## config.mk

```make
export PLATFORM = asap7
export DESIGN_NAME = prio_arbiter
export DESIGN_NICKNAME = d
export VERILOG_FILES = /design/src/rtl/prio_arbiter_pkg.sv /design/src/rtl/prio_pick.sv /design/src/rtl/prio_arbiter.sv
export SDC_FILE = /design/constraint.sdc
export NUM_CORES = 1
export LEC_CHECK = 0
export BUFFER_PORTS_ARGS = -buffer_cell BUFx2_ASAP7_75t_R
export CELL_PAD_IN_SITES_DETAIL_PLACEMENT = 1
export CELL_PAD_IN_SITES_GLOBAL_PLACEMENT = 1
export CORE_AREA = 1 1 9.3 11.6
export CORNER = BC
export CTS_CLUSTER_SIZE = 24
export DETAILED_ROUTE_END_ITERATION = 7
export DIE_AREA = 0 0 10.3 12.6
export GPL_TIMING_DRIVEN = 0
export MAX_ROUTING_LAYER = M5
export PLACE_DENSITY_LB_ADDON = 0.1
export SYNTH_ARGS = -nofsm -noshare
export SYNTH_HDL_FRONTEND = slang
export SYNTH_SLANG_ARGS = --single-unit
```

## constraint.sdc

```tcl
# times in ps, capacitances in fF
create_clock -name clk -period 370 [get_ports clk]
set_input_delay 37 -clock clk [delete_from_list [all_inputs] [get_ports clk]]
set_output_delay 37 -clock clk [all_outputs]
set_load 10 [all_outputs]
```

## src/rtl/prio_arbiter_pkg.sv

```systemverilog
`default_nettype none
//------------------------------------------------------------------------------
// Module  : prio_arbiter_pkg
// Brief   : Shared definitions for the 8-requester arbiter: sizes, default
//           hold limit and FSM state encodings.
// Revision: 1.0 - initial release
//------------------------------------------------------------------------------
package prio_arbiter_pkg;

   localparam int ARB_N        = 8;
   localparam int ARB_IDXW     = 3;
   localparam int ARB_MAX_HOLD = 16;

   typedef enum logic [1:0] {
      ST_IDLE  = 2'd0,
      ST_GRANT = 2'd1,
      ST_GAP   = 2'd2
   } state_t;

endpackage
`default_nettype wire

```

## src/rtl/prio_pick.sv

```systemverilog
`default_nettype none
//------------------------------------------------------------------------------
// Module  : prio_pick
// Brief   : Combinational highest-set-bit encoder with a valid flag.
// Revision: 1.0 - initial release
//------------------------------------------------------------------------------
module prio_pick
   import prio_arbiter_pkg::*;
#(
   parameter int N    = ARB_N,
   parameter int IDXW = ARB_IDXW
) (
   input  logic [N-1:0]    req_i,
   output logic [IDXW-1:0] idx_o,
   output logic            valid_o
);

   // Ascending scan: the last set bit seen is the highest one
   always_comb begin
      idx_o   = '0;
      valid_o = 1'b0;
      for (int i = 0; i < N; i++) begin
         if (req_i[i]) begin
            idx_o   = IDXW'(i);
            valid_o = 1'b1;
         end
      end
   end

endmodule
`default_nettype wire

```

## src/rtl/prio_arbiter.sv

```systemverilog
`default_nettype none
//------------------------------------------------------------------------------
// Module  : prio_arbiter
// Brief   : 8-requester arbiter, fixed-priority or round-robin, with grant
//           hold, hold-limit timeout and a one-cycle turnaround gap.
// Revision: 1.0 - initial release
//------------------------------------------------------------------------------
module prio_arbiter
   import prio_arbiter_pkg::*;
#(
   parameter int N        = ARB_N,
   parameter int IDXW     = ARB_IDXW,
   parameter int MAX_HOLD = ARB_MAX_HOLD
) (
   input  logic            clk,
   input  logic            rst,
   input  logic [N-1:0]    req,
   input  logic            rr_mode,
   output logic [N-1:0]    grant,
   output logic [IDXW-1:0] grant_idx,
   output logic            grant_valid,
   output logic            timeout
);

   localparam int HW = $clog2(MAX_HOLD);

   state_t          state_q, state_d;
   logic [HW-1:0]   hold_q, hold_d;
   logic [IDXW-1:0] ptr_q, ptr_d;
   logic [IDXW-1:0] idx_q, idx_d;
   logic [N-1:0]    grant_q, grant_d;
   logic            valid_q, valid_d;
   logic            timeout_q, timeout_d;

   logic [IDXW-1:0] rot_amt;
   logic [2*N-1:0]  req_dbl;
   logic [N-1:0]    req_rot;
   logic [IDXW-1:0] pick_idx;
   logic            pick_valid;
   logic [IDXW-1:0] win_idx;

   // Rotate so that ptr lands on the top bit in round-robin mode, then map
   // the encoder result back to the true requester index
   always_comb begin
      rot_amt = rr_mode ? (IDXW'(N - 1) - ptr_q) : '0;
      req_dbl = {req, req} << rot_amt;
      req_rot = req_dbl[2*N-1:N];
      win_idx = pick_idx - rot_amt;
   end

   prio_pick #(
      .N    (N),
      .IDXW (IDXW)
   ) u_pick (
      .req_i   (req_rot),
      .idx_o   (pick_idx),
      .valid_o (pick_valid)
   );

   // Next-state and next-output logic; timeout is a single-cycle pulse
   always_comb begin
      state_d   = state_q;
      hold_d    = hold_q;
      ptr_d     = ptr_q;
      idx_d     = idx_q;
      grant_d   = grant_q;
      valid_d   = valid_q;
      timeout_d = 1'b0;
      case (state_q)
         ST_IDLE: begin
            if (pick_valid) begin
               state_d = ST_GRANT;
               idx_d   = win_idx;
               grant_d = N'(1) << win_idx;
               valid_d = 1'b1;
               hold_d  = '0;
               ptr_d   = win_idx - IDXW'(1);
            end
         end
         ST_GRANT: begin
            if (!req[idx_q] || (hold_q == HW'(MAX_HOLD - 1))) begin
               state_d   = ST_GAP;
               idx_d     = '0;
               grant_d   = '0;
               valid_d   = 1'b0;
               hold_d    = '0;
               // Only a forced release (owner still requesting) is a timeout
               timeout_d = req[idx_q];
            end else begin
               hold_d = hold_q + HW'(1);
            end
         end
         ST_GAP: begin
            state_d = ST_IDLE;
         end
         default: begin
            state_d = ST_IDLE;
            idx_d   = '0;
            grant_d = '0;
            valid_d = 1'b0;
            hold_d  = '0;
         end
      endcase
   end

   // State, counter, pointer and output registers
   always_ff @(posedge clk or posedge rst) begin
      if (rst) begin
         state_q   <= ST_IDLE;
         hold_q    <= '0;
         ptr_q     <= IDXW'(N - 1);
         idx_q     <= '0;
         grant_q   <= '0;
         valid_q   <= 1'b0;
         timeout_q <= 1'b0;
      end else begin
         state_q   <= state_d;
         hold_q    <= hold_d;
         ptr_q     <= ptr_d;
         idx_q     <= idx_d;
         grant_q   <= grant_d;
         valid_q   <= valid_d;
         timeout_q <= timeout_d;
      end
   end

   assign grant       = grant_q;
   assign grant_idx   = idx_q;
   assign grant_valid = valid_q;
   assign timeout     = timeout_q;

endmodule
`default_nettype wire

```

# Word-level counts from Yosys, hierarchy flattened

Index checks and enable logic that the tools add are counted.

Add/sub/neg operators: 4
Multipliers: 0
Divide/modulo/power cells: 0
Order comparisons: 1
Equality and inequality tests: 5
Shift-type cells: 2
Mux-type cells: 35
Bitwise logic cells: 1
Reductions and logical operators: 7

Operator list:

| operator                                           | number |
|---|---|
| case mux 8 bit (3 select lines)                    | 1 |
| two-way mux 3 bit                                  | 7 |
| two-way mux 8 bit                                  | 2 |
| left shift 16 x 3 -> 16 bit                        | 1 |
| two-way mux 1 bit                                  | 14 |
| case mux 4 bit (3 select lines)                    | 1 |
| case mux 3 bit (3 select lines)                    | 1 |
| two-way mux 2 bit                                  | 4 |
| two-way mux 4 bit                                  | 2 |
| left shift 1 x 3 -> 8 bit, first input constant    | 1 |
| AND reduction 2 bit                                | 3 |
| adder 4 x 1 -> 4 bit, second input constant        | 1 |
| == test 4 bit, second input constant               | 1 |
| < comparator 3 x 4 -> 1 bit, second input constant | 1 |
| inequality test 2 bit, second input constant       | 2 |
| case mux 2 bit (2 select lines)                    | 1 |
| binary-select mux 1 bit (select 3 bit)             | 1 |
| case mux 1 bit (3 select lines)                    | 1 |
| AND reduction 3 bit                                | 1 |
| subtractor 3 x 1 -> 3 bit, second input constant   | 1 |
| subtractor 3 bit                                   | 1 |
| subtractor 3 bit, first input constant             | 1 |
| == test 2 x 1 -> 1 bit, second input constant      | 1 |
| == test 2 bit, second input constant               | 1 |
| other kinds (4)                                    | 4 |

Bits in registers: 22
Bits in latches: 0
Memory bits (writable): 0
Bits in read-only memories: 0
Input port bits: 11
Output and inout port bits: 13
Word-level logic and storage cells: 62
Memories kept: 0

# Longest topological paths before layout

Gate-level depths: netlist of run 1.

Depth in word-level cells: 14
Depth in mapped cells: 14
Gate-level depth less buffers: 13

# By module

From an unflattened synthesis of run 1, not the netlist that was laid out.

Cell total of the unflattened synthesis: 194
Area, all modules: 24.669 µm²

By module, submodules not included:

| module       | times used | cells an instance | area each (µm²) | seq. area each (µm²) |
|---|---|---|---|---|
| prio_arbiter | 1          | 184               | 23.751          | 8.340 |
| prio_pick    | 1          | 10                | 0.919           | 0.000 |

# Worst setup path before layout of run 1

Ideal clock, no wire load.

Kind: reg-to-reg
From: register ptr_q[0]
To: register grant_q[3], in the netlist grant[3]
Data arrival time: 353.6 ps
Required time: 355.1 ps
Slack: 1.5 ps
Stages on the path, launching flop included: 12
Buffers on the path: 1
Cells stage by stage: DFFASRHQNx1 BUFx4f AND3x2 AO221x2 OA211x2 AO21x1 OA21x2 OA21x2 OR4x2 FAx1 INVx1 AO32x2

Longest elaborated chain between the ends: 14
Elaborated cells on any way between the ends: 24

Ends and longest elaborated chain:

| item                            | line                | text |
|---|---|---|
| start, declared                 | prio_arbiter.sv:29  | `logic [IDXW-1:0] ptr_q, ptr_d;` |
| start signal, assigned          | prio_arbiter.sv:111 | `ptr_q <= IDXW'(N - 1);` |
| start signal, assigned          | prio_arbiter.sv:119 | `ptr_q <= ptr_d;` |
| subtractor 3 bit (*)            | prio_arbiter.sv:45  | `rot_amt = rr_mode ? (IDXW'(N - 1) - ptr_q) : '0;` |
| two-way mux 3 bit (*)           | prio_arbiter.sv:45  |  |
| left shift 16 x 3 -> 16 bit     | prio_arbiter.sv:46  | `req_dbl = {req, req} << rot_amt;` |
| two-way mux 1 bit               | prio_pick.sv:23     | `if (req_i[i]) begin` |
| two-way mux 2 bit (2 in a row)  | prio_pick.sv:23     |  |
| two-way mux 3 bit (4 in a row)  | prio_pick.sv:23     |  |
| subtractor 3 bit                | prio_arbiter.sv:48  | `win_idx = pick_idx - rot_amt;` |
| left shift 1 x 3 -> 8 bit       | prio_arbiter.sv:74  | `grant_d = N'(1) << win_idx;` |
| two-way mux 8 bit               | prio_arbiter.sv:71  | `if (pick_valid) begin` |
| case mux 8 bit (3 select lines) | prio_arbiter.sv:69  | `case (state_q)` |
| end signal, assigned            | prio_arbiter.sv:121 | `grant_q <= grant_d;` |
| end, declared                   | prio_arbiter.sv:31  | `logic [N-1:0] grant_q, grant_d;` |

Mark *: on every way between the ends. The rest lies on a longest branch, timed or not. The select of a mux whose other input is x is not followed.
A chain may end at the register's enable or synchronous reset.

# Worst setup path after layout of run 1

From: register ptr_q[1]
To: register grant_q[3], in the netlist grant[3]

Same word-level chain as after synthesis.

==> impl_metrics.csv, run 1 <==
group,metric,value,unit
run_status,outcome,"finished, final reports clean",
floorplan,dieHeight,12.6,um
placed_design,port_buffers,23,
drt,drt_wl_total,676,um
power_and_ir_drop,powerDensity,23500,nW/um^2
setup_path,crit_path_start_kind,"flip-flop",
drt,num_vias,2241,
timing,clock_skew,2.79,ps
timing,whs,29.7,ps
power_and_ir_drop,ir_drop,3.59,mV
timing,maxSlewViolCount,0,
synth,syn_area_per_cell,0.138,um^2
drt,ant_nets,0,
cts,cts-root-buf,"BUFx2",
synth,async_reset_ff_share,100,%
finish,nets,278,
finish,final_util,41.3,%
synth,synthesis.area,29.3,um^2
placed_design,dp_slack,-46.4,ps
finish,diodes,0,
floorplan,die_width,10.3,um
synth,ys_seq_area_share,28.4,%
cts,cts_tree,"done",
timing,fmax,2770,MHz
synth,synthTopCellsByCount,"INVx1 (24), DFFASRHQNx1 (22), OA211x2 (16), AO21x1 (13), AND3x1 (11)",
cts,cts_made_buffers,3,
timing,slew_headroom,56.2,%
cts,clk_latency,35,ps
timing,fin_ws,8.69,ps
drt,dr.pass1.iters,4,
floorplan,design.die.area,130,um^2
drt,first_iter_violations,47,
cts,clock_path_buffers,2,
drt,routed-wl-m3,390,um
power_and_ir_drop,p_leak,17.5,nW
grt,track_usage,8.30,%
synth,synth_most_common_cell,"INVx1",
cts,path_clk_slew,27,ps
timing,tightest_slew,140,ps
floorplan,boundaryPins,24,
worst_hold_path,hold_class,"input pin to async pin",
placed_design,dpl.cell_count,332,
drt,routed_via_density,6.57,
finish,drive_gt1_share,44.5,%
synth,postSynthCellCount,212,
floorplan,rows,38,
power_and_ir_drop,power,0.823,mW
floorplan,initial_core_util,34.6,%
synth,synth_top_flop_cell,"DFFASRHQNx1",
finish,final_cells,341,
grt,grt_pass1_wl,1080,um
setup_path,critPathKind,"flip-flop to flip-flop",
drt,wl_m2,248,um
setup_path,critPathArrivalTime,396,ps
placed_design,hpwl,556,um
drt,drc,0,
flow_run,max_cap_violations,0,
timing,grt_setup_unrepaired,"false",
cts,cts_hold_buf,0,
grt,grt_max_degree,23,
synth,synth-seq-cells,22,
synth,ys_top_cells_by_area,"DFFASRHQNx1 (28%), OA211x2 (6.4%), AO211x2 (5.6%), AO21x1 (3.9%), AOI211x1 (3.6%)",
cts,cts_sinks,22,
setup_path,endpoint_kind,"flip-flop",
timing,fin_crit_sh,97.7,%
timing,hold_violations,0,
timing,finalCriticalPeriod,361,ps
drt,wl_per_cell,1.98,um
synth,yosysTopAreaCell,"DFFASRHQNx1",
finish,area_delta_synth_final,19.5,%
synth,synth.distinct_cells,46,
floorplan,coreArea,84.8,um^2
setup_path,critical_path.max_fanout,10,
drt,wl_m4,12,um
synth,ys_warn_count,1,
placed_design,place.gp.congestion,0.570,
synth,synth_top_cell_area_share,28.4,%
timing,setup_viol,0,
cts,htreeDepth,1,
grt,grt_pass1_vias,2228,
grt,grt_overflow,0,
setup_path,worst_ep_required_time,405,ps
## report_power, final
| group | internal, mW | switching, mW |
|---|---|---|
| clock | 0.0232 | 0.0276 |
| combinational | 0.277 | 0.355 |
| sequential | 0.120 | 0.0206 |
| total | 0.420 | 0.403 |
## final timing paths
path,start,to,slack [ps],depth (start not counted)
hold / removal,rst,grant[7],30,2
min in group clk,grant[4],grant[4],47,2
setup / recovery,ptr_q[1],grant[3],9,14
hold reg to reg,grant[4],grant[4],47,2
max in group asynchronous,rst,ptr_q[2],285,2
setup reg to reg,ptr_q[1],grant[3],9,14
## routing by layer
| metal | track usage [%] | vias up | part of all wire [%] |
|---|---|---|---|
| M6 | - | 0 | 0 |
| M3 | 15.6 | 51 | 58 |
| M5 | 1.98 | 0 | 3.6 |
| M2 | 12.3 | 1284 | 37 |
| M7 | - | - | 0 |
| M4 | 0.458 | 22 | 1.8 |
| M1 | - | 884 | - |
## registers in the layout (all words and copies together), names as in the netlist
signal,cells
grant,8
hold_q,4
grant_idx,3
ptr_q,3
state_q,2
grant_valid,1
timeout,1
## critical path: stages, from the launching register on
cell         delay, ps
DFFASRHQNx1         52
AND2x2              21
INVx2               14
BUFx6f              20
AOI211x1            15
AO211x2             25
AOI221x1            17
OA21x2              22
OA21x2              17
OR4x2               34
FAx1                21
XNOR2x2             32
XOR2x2              29
NOR2x1              12
AO32x2              28
## stage by stage
stage | cell area (um^2) | setup TNS [ps]
after floorplan | 30.2 | 0
after global placement | 34.1 | -314
after detailed placement | 34.1 | -279
after CTS | 35.0 | 0
after global routing | 35.1 | 0
final | 35.1 | 0
## what timing repair did
| action | in CTS | in global routing |
|---|---|---|
| resized for setup | 0 | 2 |
| setup endpoints to repair | 9 | 7 |
| setup buffers | 5 | 0 |
| pin swaps | 1 | 0 |
## cell usage in the layout (no fill, tap or decap), types with 5 or more instances in the layout
cell type    instances
NAND2x1              9
AOI21x1              6
AOI211x1             6
BUFx6f               6
INVx1               24
AO221x1              7
AND3x1              11
AO21x1              13
TIEHIx1             22
OA21x2               9
DFFASRHQNx1         22
AND2x2               7
AO211x2              7
BUFx3                7
AO32x2               5
NOR2x1               7
OR4x2                5
BUFx2               28
OA211x2             16
## final cells by class
type,instances,area (um^2)
tie,22,0.962
clock buffer,4,0.394
fill,556,49.7
inverter,25,1.11
tap,76,2.22
timing repair buffer,28,2.11
buffer,13,1.55
sequential,22,8.34
multi-input combinational,151,18.4
## logic make-up (layout without fill, tap and decap cells)
family / count (synthesis) / in the layout / synth area share, %
AND/OR/NAND/NOR: 56 / 56 / 18.7
adder cells (fa/ha/maj): 1 / 1 / 0.696
flip-flops: 22 / 22 / 28.4
other: 1 / 22 / 0.149
XOR/XNOR: 3 / 3 / 1.64
AO/OA/AOI/OAI: 91 / 91 / 41.4
buffers and inverters: 38 / 70 / 8.95
No activity file was read; power rests on OpenSTA's default activity.
==> run 2: changes to the inputs <==
--- a/config.mk
+++ b/config.mk
@@ -8,14 +8,16 @@
 export BUFFER_PORTS_ARGS = -buffer_cell BUFx2_ASAP7_75t_R
 export CELL_PAD_IN_SITES_DETAIL_PLACEMENT = 1
 export CELL_PAD_IN_SITES_GLOBAL_PLACEMENT = 1
-export CORE_AREA = 1 1 9.3 11.6
+export CORE_AREA = 1 1 8.7 10.7
 export CORNER = BC
 export CTS_CLUSTER_SIZE = 24
 export DETAILED_ROUTE_END_ITERATION = 7
-export DIE_AREA = 0 0 10.3 12.6
+export DIE_AREA = 0 0 9.7 11.7
 export GPL_TIMING_DRIVEN = 0
 export MAX_ROUTING_LAYER = M5
 export PLACE_DENSITY_LB_ADDON = 0.1
 export SYNTH_ARGS = -nofsm -noshare
 export SYNTH_HDL_FRONTEND = slang
+export SYNTH_HIERARCHICAL = 1
+export SYNTH_MINIMUM_KEEP_SIZE = 0
 export SYNTH_SLANG_ARGS = --single-unit
==> run 2 against run 1 <==
  * Register-to-register slack got worse by 2 ps
  * Total power shrank 9.9%
  * Final cell count fell by 5.6%
  * Die area shrank 13%
  * Via count decreased by 14%
  * Count of clock-buffer cells in the layout fell by 1
  * Fmax down 0.51%
  * Critical endpoint is now grant[5]
==> impl_metrics.csv, run 2 <==
group,metric,value,unit
setup_path,crit_path_start_kind,"flip-flop",
drt,drt_wl_total,546,um
placed_design,dpl.cell_count,307,
cts,cts_sinks,22,
setup_path,crit_slowest_cell,"DFFASRHQNx1",
power_and_ir_drop,p_clk_share,5.6,%
cts,cts_hold_buf,0,
setup_path,critPathKind,"flip-flop to flip-flop",
timing,finalCriticalPeriod,363,ps
finish,area_delta_synth_final,24.0,%
grt,track_usage,7.84,%
power_and_ir_drop,ir_drop,3.34,mV
power_and_ir_drop,swShare,46.9,%
synth,postSynthCellCount,194,
finish,final_cells,322,
synth,synth.distinct_cells,32,
timing,hold_violations,0,
timing,whs,30.3,ps
placed_design,hpwl,428,um
floorplan,die_width,9.70,um
finish,mostFrequentLayoutCell,"BUFx2",
setup_path,critPathArrivalTime,389,ps
synth,syn_area_per_cell,0.127,um^2
grt,grt_overflow,0,
timing,setup_viol,0,
timing,maxSlewViolCount,0,
finish,final_cell_mix,"BUFx2 (29), AO21x1 (22), DFFASRHQNx1 (22), TIEHIx1 (22)",
cts,cts-root-buf,"BUFx2",
synth,synthesis.area,24.7,um^2
floorplan,initial_core_util,34.0,%
power_and_ir_drop,p_leak,15.7,nW
floorplan,coreArea,72.5,um^2
power_and_ir_drop,power.switching,0.348,mW
synth,ys_seq_area_share,33.8,%
floorplan,dieHeight,11.7,um
finish,num-fill-cells,503,
synth,ys_top_cells_by_area,"DFFASRHQNx1 (34%), AO21x1 (8.9%), AND3x1 (7.4%), AO221x1 (5.3%), AND2x2 (4.3%)",
timing,tightest_slew,144,ps
grt,grt_pass1_vias,1911,
placed_design,port_buffers,22,
setup_path,r2r_cells,16,
synth,synth-seq-cells,22,
finish,diodes,0,
finish,nets,265,
grt,grt_pass1_wl,888,um
synth,async_reset_ff_share,100,%
timing,slew_headroom,55.1,%
cts,path_clk_slew,28,ps
cts,htreeDepth,1,
placed_design,dp_slack,-17.0,ps
synth,synth_most_common_cell,"AO21x1",
worst_hold_path,hold_class,"input pin to async pin",
placed_design,place.gp.congestion,0.531,
drt,drc,0,
timing,fin_crit_sh,98.2,%
drt,num_vias,1929,
timing,clock_skew,3.10,ps
setup_path,critical_path.max_fanout,7,
cts,clk_latency,36,ps
drt,ant_nets,0,
setup_path,startpoint,"ptr_q[1]",
floorplan,design.die.area,113,um^2
drt,wl_m2,211,um
power_and_ir_drop,powerDensity,24300,nW/um^2
synth,ys_warn_count,33,
setup_path,crit_buf_inv,2,
power_and_ir_drop,p_int,0.394,mW
setup_path,worst_ep_required_time,396,ps
drt,routed_via_density,5.99,
placed_design,dpl_cell_area,29.2,um^2
floorplan,boundaryPins,24,
cts,clock_path_buffers,2,
timing,fin_ws,6.83,ps
synth,synthTopCellsByCount,"AO21x1 (25), DFFASRHQNx1 (22), AND3x1 (21), INVx1 (21), AND2x2 (12)",
drt,wl_m4,18,um
synth,synth_top_flop_cell,"DFFASRHQNx1",
run_status,outcome,"finished, final reports clean",
grt,grt_max_degree,23,
setup_path,cp_cell_sequence,"BUFx6f, NAND2x2, BUFx3, AO221x1, OA21x2, AND3x1, AO21x2, NOR2x1, AO221x1, OR2x2, FAx1, XNOR2x2, XNOR2x2, NOR2x2, AND4x1, AO21x2",
cts,cts_made_buffers,3,
timing,tns,0,ps
timing,fmax,2750,MHz
setup_path,slowest_delay,50,ps
finish,final_util,42.2,%
power_and_ir_drop,seqPwrFrac,19.1,%
drt,dr.pass1.iters,2,
finish,fin_area,30.6,um^2
drt,first_iter_violations,38,
drt,wl_per_cell,1.70,um
setup_path,endpoint_kind,"flip-flop",
synth,synth_top_cell_area_share,33.8,%
cts,cts_tree,"done",
synth,yosysTopAreaCell,"DFFASRHQNx1",
setup_path,r2r-start,"ptr_q[1]",
flow_run,max_cap_violations,0,
floorplan,rows,35,
setup_path,crit_cells,16,
finish,largest_reg_flops,8,
setup_path,path_delay_family,"simple AND/OR/NAND/NOR gates",
finish,drive_gt1_share,39.7,%
power_and_ir_drop,power,0.742,mW
timing,grt_setup_unrepaired,"true",
drt,routed-wl-m3,303,um
power_and_ir_drop,power_frac_comb,75.3,%
-- run 2: cell count changes after synthesis, moves of 5 or more --
cell / change
AND2x2: +5
AND3x1: +10
AO211x2: -7
AO21x1: +12
AO21x2: +8
AOI211x1: -5
OA211x2: -13
-- run 2: worst register-to-register path: cells and delay by family, from the launching register on --
kind / cells / stage delay [ps]
AND/OR/NAND/NOR: 6 / 101
AO/OA/AOI/OAI: 5 / 88
XOR/XNOR: 2 / 59
flip-flops: 1 / 50
buffers and inverters: 2 / 38
adder cells (fa/ha/maj): 1 / 18
-- run 2: power groups by stage --
stage / logic (mW) / registers, mW / clock network (mW)
after floorplan: 0.453 / 0.141 / 0
after global placement: 0.516 / 0.143 / 0
after detailed placement: 0.518 / 0.143 / 0
after CTS: 0.541 / 0.141 / 0.0431
after global routing: 0.586 / 0.144 / 0.0463
final: 0.559 / 0.141 / 0.0418
-- run 2: path summary, 6_finish.rpt --
path | slack (ps) | to
max | 7 | grant[5]
min reg2reg | 48 | grant[0]
min in group clk | 43 | timeout
max reg2reg | 7 | grant[5]
max in group asynchronous | 283 | ptr_q[0]
min | 30 | grant[4]
-- run 2: logic make-up (layout without fill, tap and decap cells) --
| logic type | count (synthesis) | in the layout | synth area share [%] |
|---|---|---|---|
| fa+ha+maj | 1 | 1 | 0.827 |
| xor+xnor | 6 | 6 | 3.90 |
| buf+inv | 33 | 70 | 8.45 |
| other cells | 1 | 22 | 0.177 |
| flops | 22 | 22 | 33.8 |
| simple gates | 66 | 66 | 24.7 |
| compound gates | 65 | 65 | 28.1 |
-- run 2: cell type report --
class,instances,area (um^2),share of cell area (%)
Timing Repair Buffer,33,2.54,8.29
Clock inverter,1,0.0729,0.238
Sequential cell,22,8.34,27.3
Multi-Input combinational cell,138,14.3,46.8
Inverter,23,1.04,3.38
Tie cell,22,0.962,3.15
Clock buffer,3,0.219,0.715
Tap cell,70,2.04,6.67
Buffer,10,1.08,3.53
-- run 2: timing repair --
item	in CTS	in global routing
setup endpoints to repair	10	8
gates resized for setup	2	3
gates cloned	0	2
pin swaps	4	10
setup buffers	4	5
-- run 2: per-layer routing --
metal | part of all wire (%) | track usage, % | vias to the layer above
M7 | 0 | - | -
M6 | 0 | - | 0
M5 | 2.6 | 1.63 | 0
M4 | 3.3 | 0.770 | 14
M3 | 55 | 14.2 | 68
M2 | 39 | 12.2 | 1075
M1 | - | - | 772
==> run 3: changes to the inputs <==
--- a/config.mk
+++ b/config.mk
@@ -5,7 +5,7 @@
 export SDC_FILE = /design/constraint.sdc
 export NUM_CORES = 1
 export LEC_CHECK = 0
-export BUFFER_PORTS_ARGS = -buffer_cell BUFx2_ASAP7_75t_R
+export BUFFER_PORTS_ARGS = -buffer_cell BUFx4_ASAP7_75t_R
 export CELL_PAD_IN_SITES_DETAIL_PLACEMENT = 1
 export CELL_PAD_IN_SITES_GLOBAL_PLACEMENT = 1
 export CORE_AREA = 1 1 8.7 10.7
==> constraint.sdc (replaced) <==
# times in ps, capacitances in fF
create_clock -name clk -period 300 [get_ports clk]
set_input_delay 30 -clock clk [delete_from_list [all_inputs] [get_ports clk]]
set_output_delay 30 -clock clk [all_outputs]
set_load 10 [all_outputs]
==> run 3 against run 2 <==
  * The flow now finishes with violations (setup timing)
  * Non-clock buffer count is 3 lower
  * Die area stayed put
  * Utilization rose by 0.91 points
  * Setup slack worse by 63 ps
  * Clock skew grew 0.47 ps
  * Register-to-register slack lost 63 ps
  * First-iteration DRC count decreased by 5.3%
  * Highest routed layer unchanged
==> impl_metrics.csv, run 3 (synthesis results as in run 2) <==
group,metric,value,unit
setup_path,critPathKind,"flip-flop to flip-flop",
placed_design,dpl.cell_count,307,
setup_path,regToRegSetupSlack,-57,ps
power_and_ir_drop,ir_drop,3.90,mV
floorplan,initial_core_util,34.0,%
timing,whs,28.4,ps
drt,drt_wl_total,547,um
timing,clock_skew,3.57,ps
finish,final_util,43.1,%
cts,cts_sinks,22,
finish,seqCellArea,8.34,um^2
cts,cts_tree,"done",
timing,fin_ws,-56.6,ps
drt,ant_nets,0,
drt,dr.pass1.iters,3,
cts,cts-root-buf,"BUFx2",
drt,num_vias,1958,
flow_run,max_cap_violations,0,
timing,slew_headroom,55.4,%
floorplan,design.die.area,113,um^2
setup_path,cp_cell_sequence,"BUFx6f, BUFx6f, AND3x1, AO21x1, OA21x2, AND3x1, AO21x1, INVx1, AO21x1, AO221x1, OR2x2, FAx1, XNOR2x2, XNOR2x2, NOR2x2, AND4x1, AO21x2",
setup_path,r2r_cells,17,
placed_design,port_buffers,22,
timing,tns,-670,ps
run_status,violations,"setup timing",
finish,area_delta_synth_final,26.7,%
timing,fmax,2800,MHz
worst_hold_path,hold_class,"input pin to async pin",
setup_path,endpoint_kind,"flip-flop",
setup_path,crit_slowest_cell,"DFFASRHQNx1",
grt,grt_pass1_vias,1881,
finish,diodes,0,
cts,path_clk_slew,29,ps
finish,final_cell_mix,"AO21x1 (22), DFFASRHQNx1 (22), TIEHIx1 (22), BUFx4 (22), INVx1 (21)",
timing,tightest_slew,143,ps
setup_path,cpMostUsedCell,"AO21x1",
drt,wl_m4,14,um
placed_design,place.gp.congestion,0.525,
drt,wl_per_cell,1.71,um
drt,drc,0,
drt,wl_m2,211,um
timing,finalCriticalPeriod,357,ps
setup_path,crit_path_start_kind,"flip-flop",
grt,grt_pass1_wl,892,um
timing,setup_viol,19,
grt,grt_max_degree,23,
cts,clock_path_buffers,2,
timing,grt_setup_unrepaired,"true",
power_and_ir_drop,p_leak,16.6,nW
setup_path,critPathArrivalTime,383,ps
finish,nets,262,
finish,final_cells,319,
setup_path,path_delay_family,"simple AND/OR/NAND/NOR gates",
run_status,outcome,"complete, but fails checks",
timing,hold_violations,0,
drt,highest_layer,"M5",
setup_path,crit_cells,17,
floorplan,coreArea,72.5,um^2
floorplan,rows,35,
grt,grt_overflow,0,
cts,cts_made_buffers,3,
grt,track_usage,7.87,%
drt,first_iter_violations,36,
finish,multi_input_comb_area,14.4,um^2
timing,fin_crit_sh,119,%
floorplan,die_width,9.70,um
floorplan,boundaryPins,24,
finish,num-fill-cells,499,
setup_path,crit_buf_inv,3,
timing,maxSlewViolCount,0,
floorplan,dieHeight,11.7,um
setup_path,r2r_end,"grant[5]",
drt,routed_via_density,6.14,
cts,clk_latency,36,ps
setup_path,r2r-start,"ptr_q[1]",
placed_design,hpwl,432,um
cts,htreeDepth,1,
finish,largest_reg_flops,8,
setup_path,critical_path.max_fanout,7,
finish,drive_gt1_share,39.8,%
setup_path,slowest_delay,47,ps
setup_path,worst_ep_required_time,326,ps
drt,routed-wl-m3,306,um
cts,cts_hold_buf,0,
power_and_ir_drop,powerDensity,30100,nW/um^2
run 3: changes by cell type in the layout (fill, tap and decap cells not counted), sizes merged:
cell  before  now
BUF       46   43
run 3: per-layer routing:
layer / track usage (%) / up-vias
M7: - / -
M3: 14.5 / 55
M5: 1.59 / 0
M6: - / 0
M4: 0.525 / 13
M1: - / 766
M2: 12.2 / 1124
run 3: area by class of cell:
cell class / instances / area share (%)
plain buffers: 10 / 3.64
multi-input cells: 138 / 46.0
flip-flops and latches: 22 / 26.7
clock buffers: 3 / 0.700
repair buffers: 30 / 9.80
clock inverters: 1 / 0.233
tie cells: 22 / 3.08
inverters: 23 / 3.31
well taps: 70 / 6.53
run 3: how the worst max path moves through the flow:
| stage | from | end |
|---|---|---|
| final | ptr_q[1] | grant[5] |
| after global routing | ptr_q[1] | grant[5] |
| after CTS | ptr_q[1] | grant[5] |
| after detailed placement | ptr_q[1] | grant[3] |
| after global placement | ptr_q[1] | grant[3] |
| after floorplan | ptr_q[1] | grant[5] |
run 3: stage by stage:
stage	power [mW]	setup slack [ps]	cell area, um^2
after CTS	0.945	-57.9	31.2
final	0.940	-56.6	31.2
after global placement	0.834	-78.7	30.0
after global routing	0.978	-69.4	31.2
after floorplan	0.740	-53.7	25.7
after detailed placement	0.836	-80.1	30.0
run 3: repair_timing:
action / 4_1_cts / 5_1_grt
setup buffers: 8 / 1
pin swaps: 7 / 5
gates resized for setup: 5 / 0
endpoints found under the setup margin: 19 / 20
gates cloned: 0 / 0
run 3: where the power goes:
| group | total [mW] | internal [mW] | switching, mW |
|---|---|---|---|
| clock network | 0.0513 | 0.0156 | 0.0357 |
| logic | 0.715 | 0.345 | 0.370 |
| registers | 0.174 | 0.145 | 0.0287 |
| total | 0.940 | 0.505 | 0.435 |
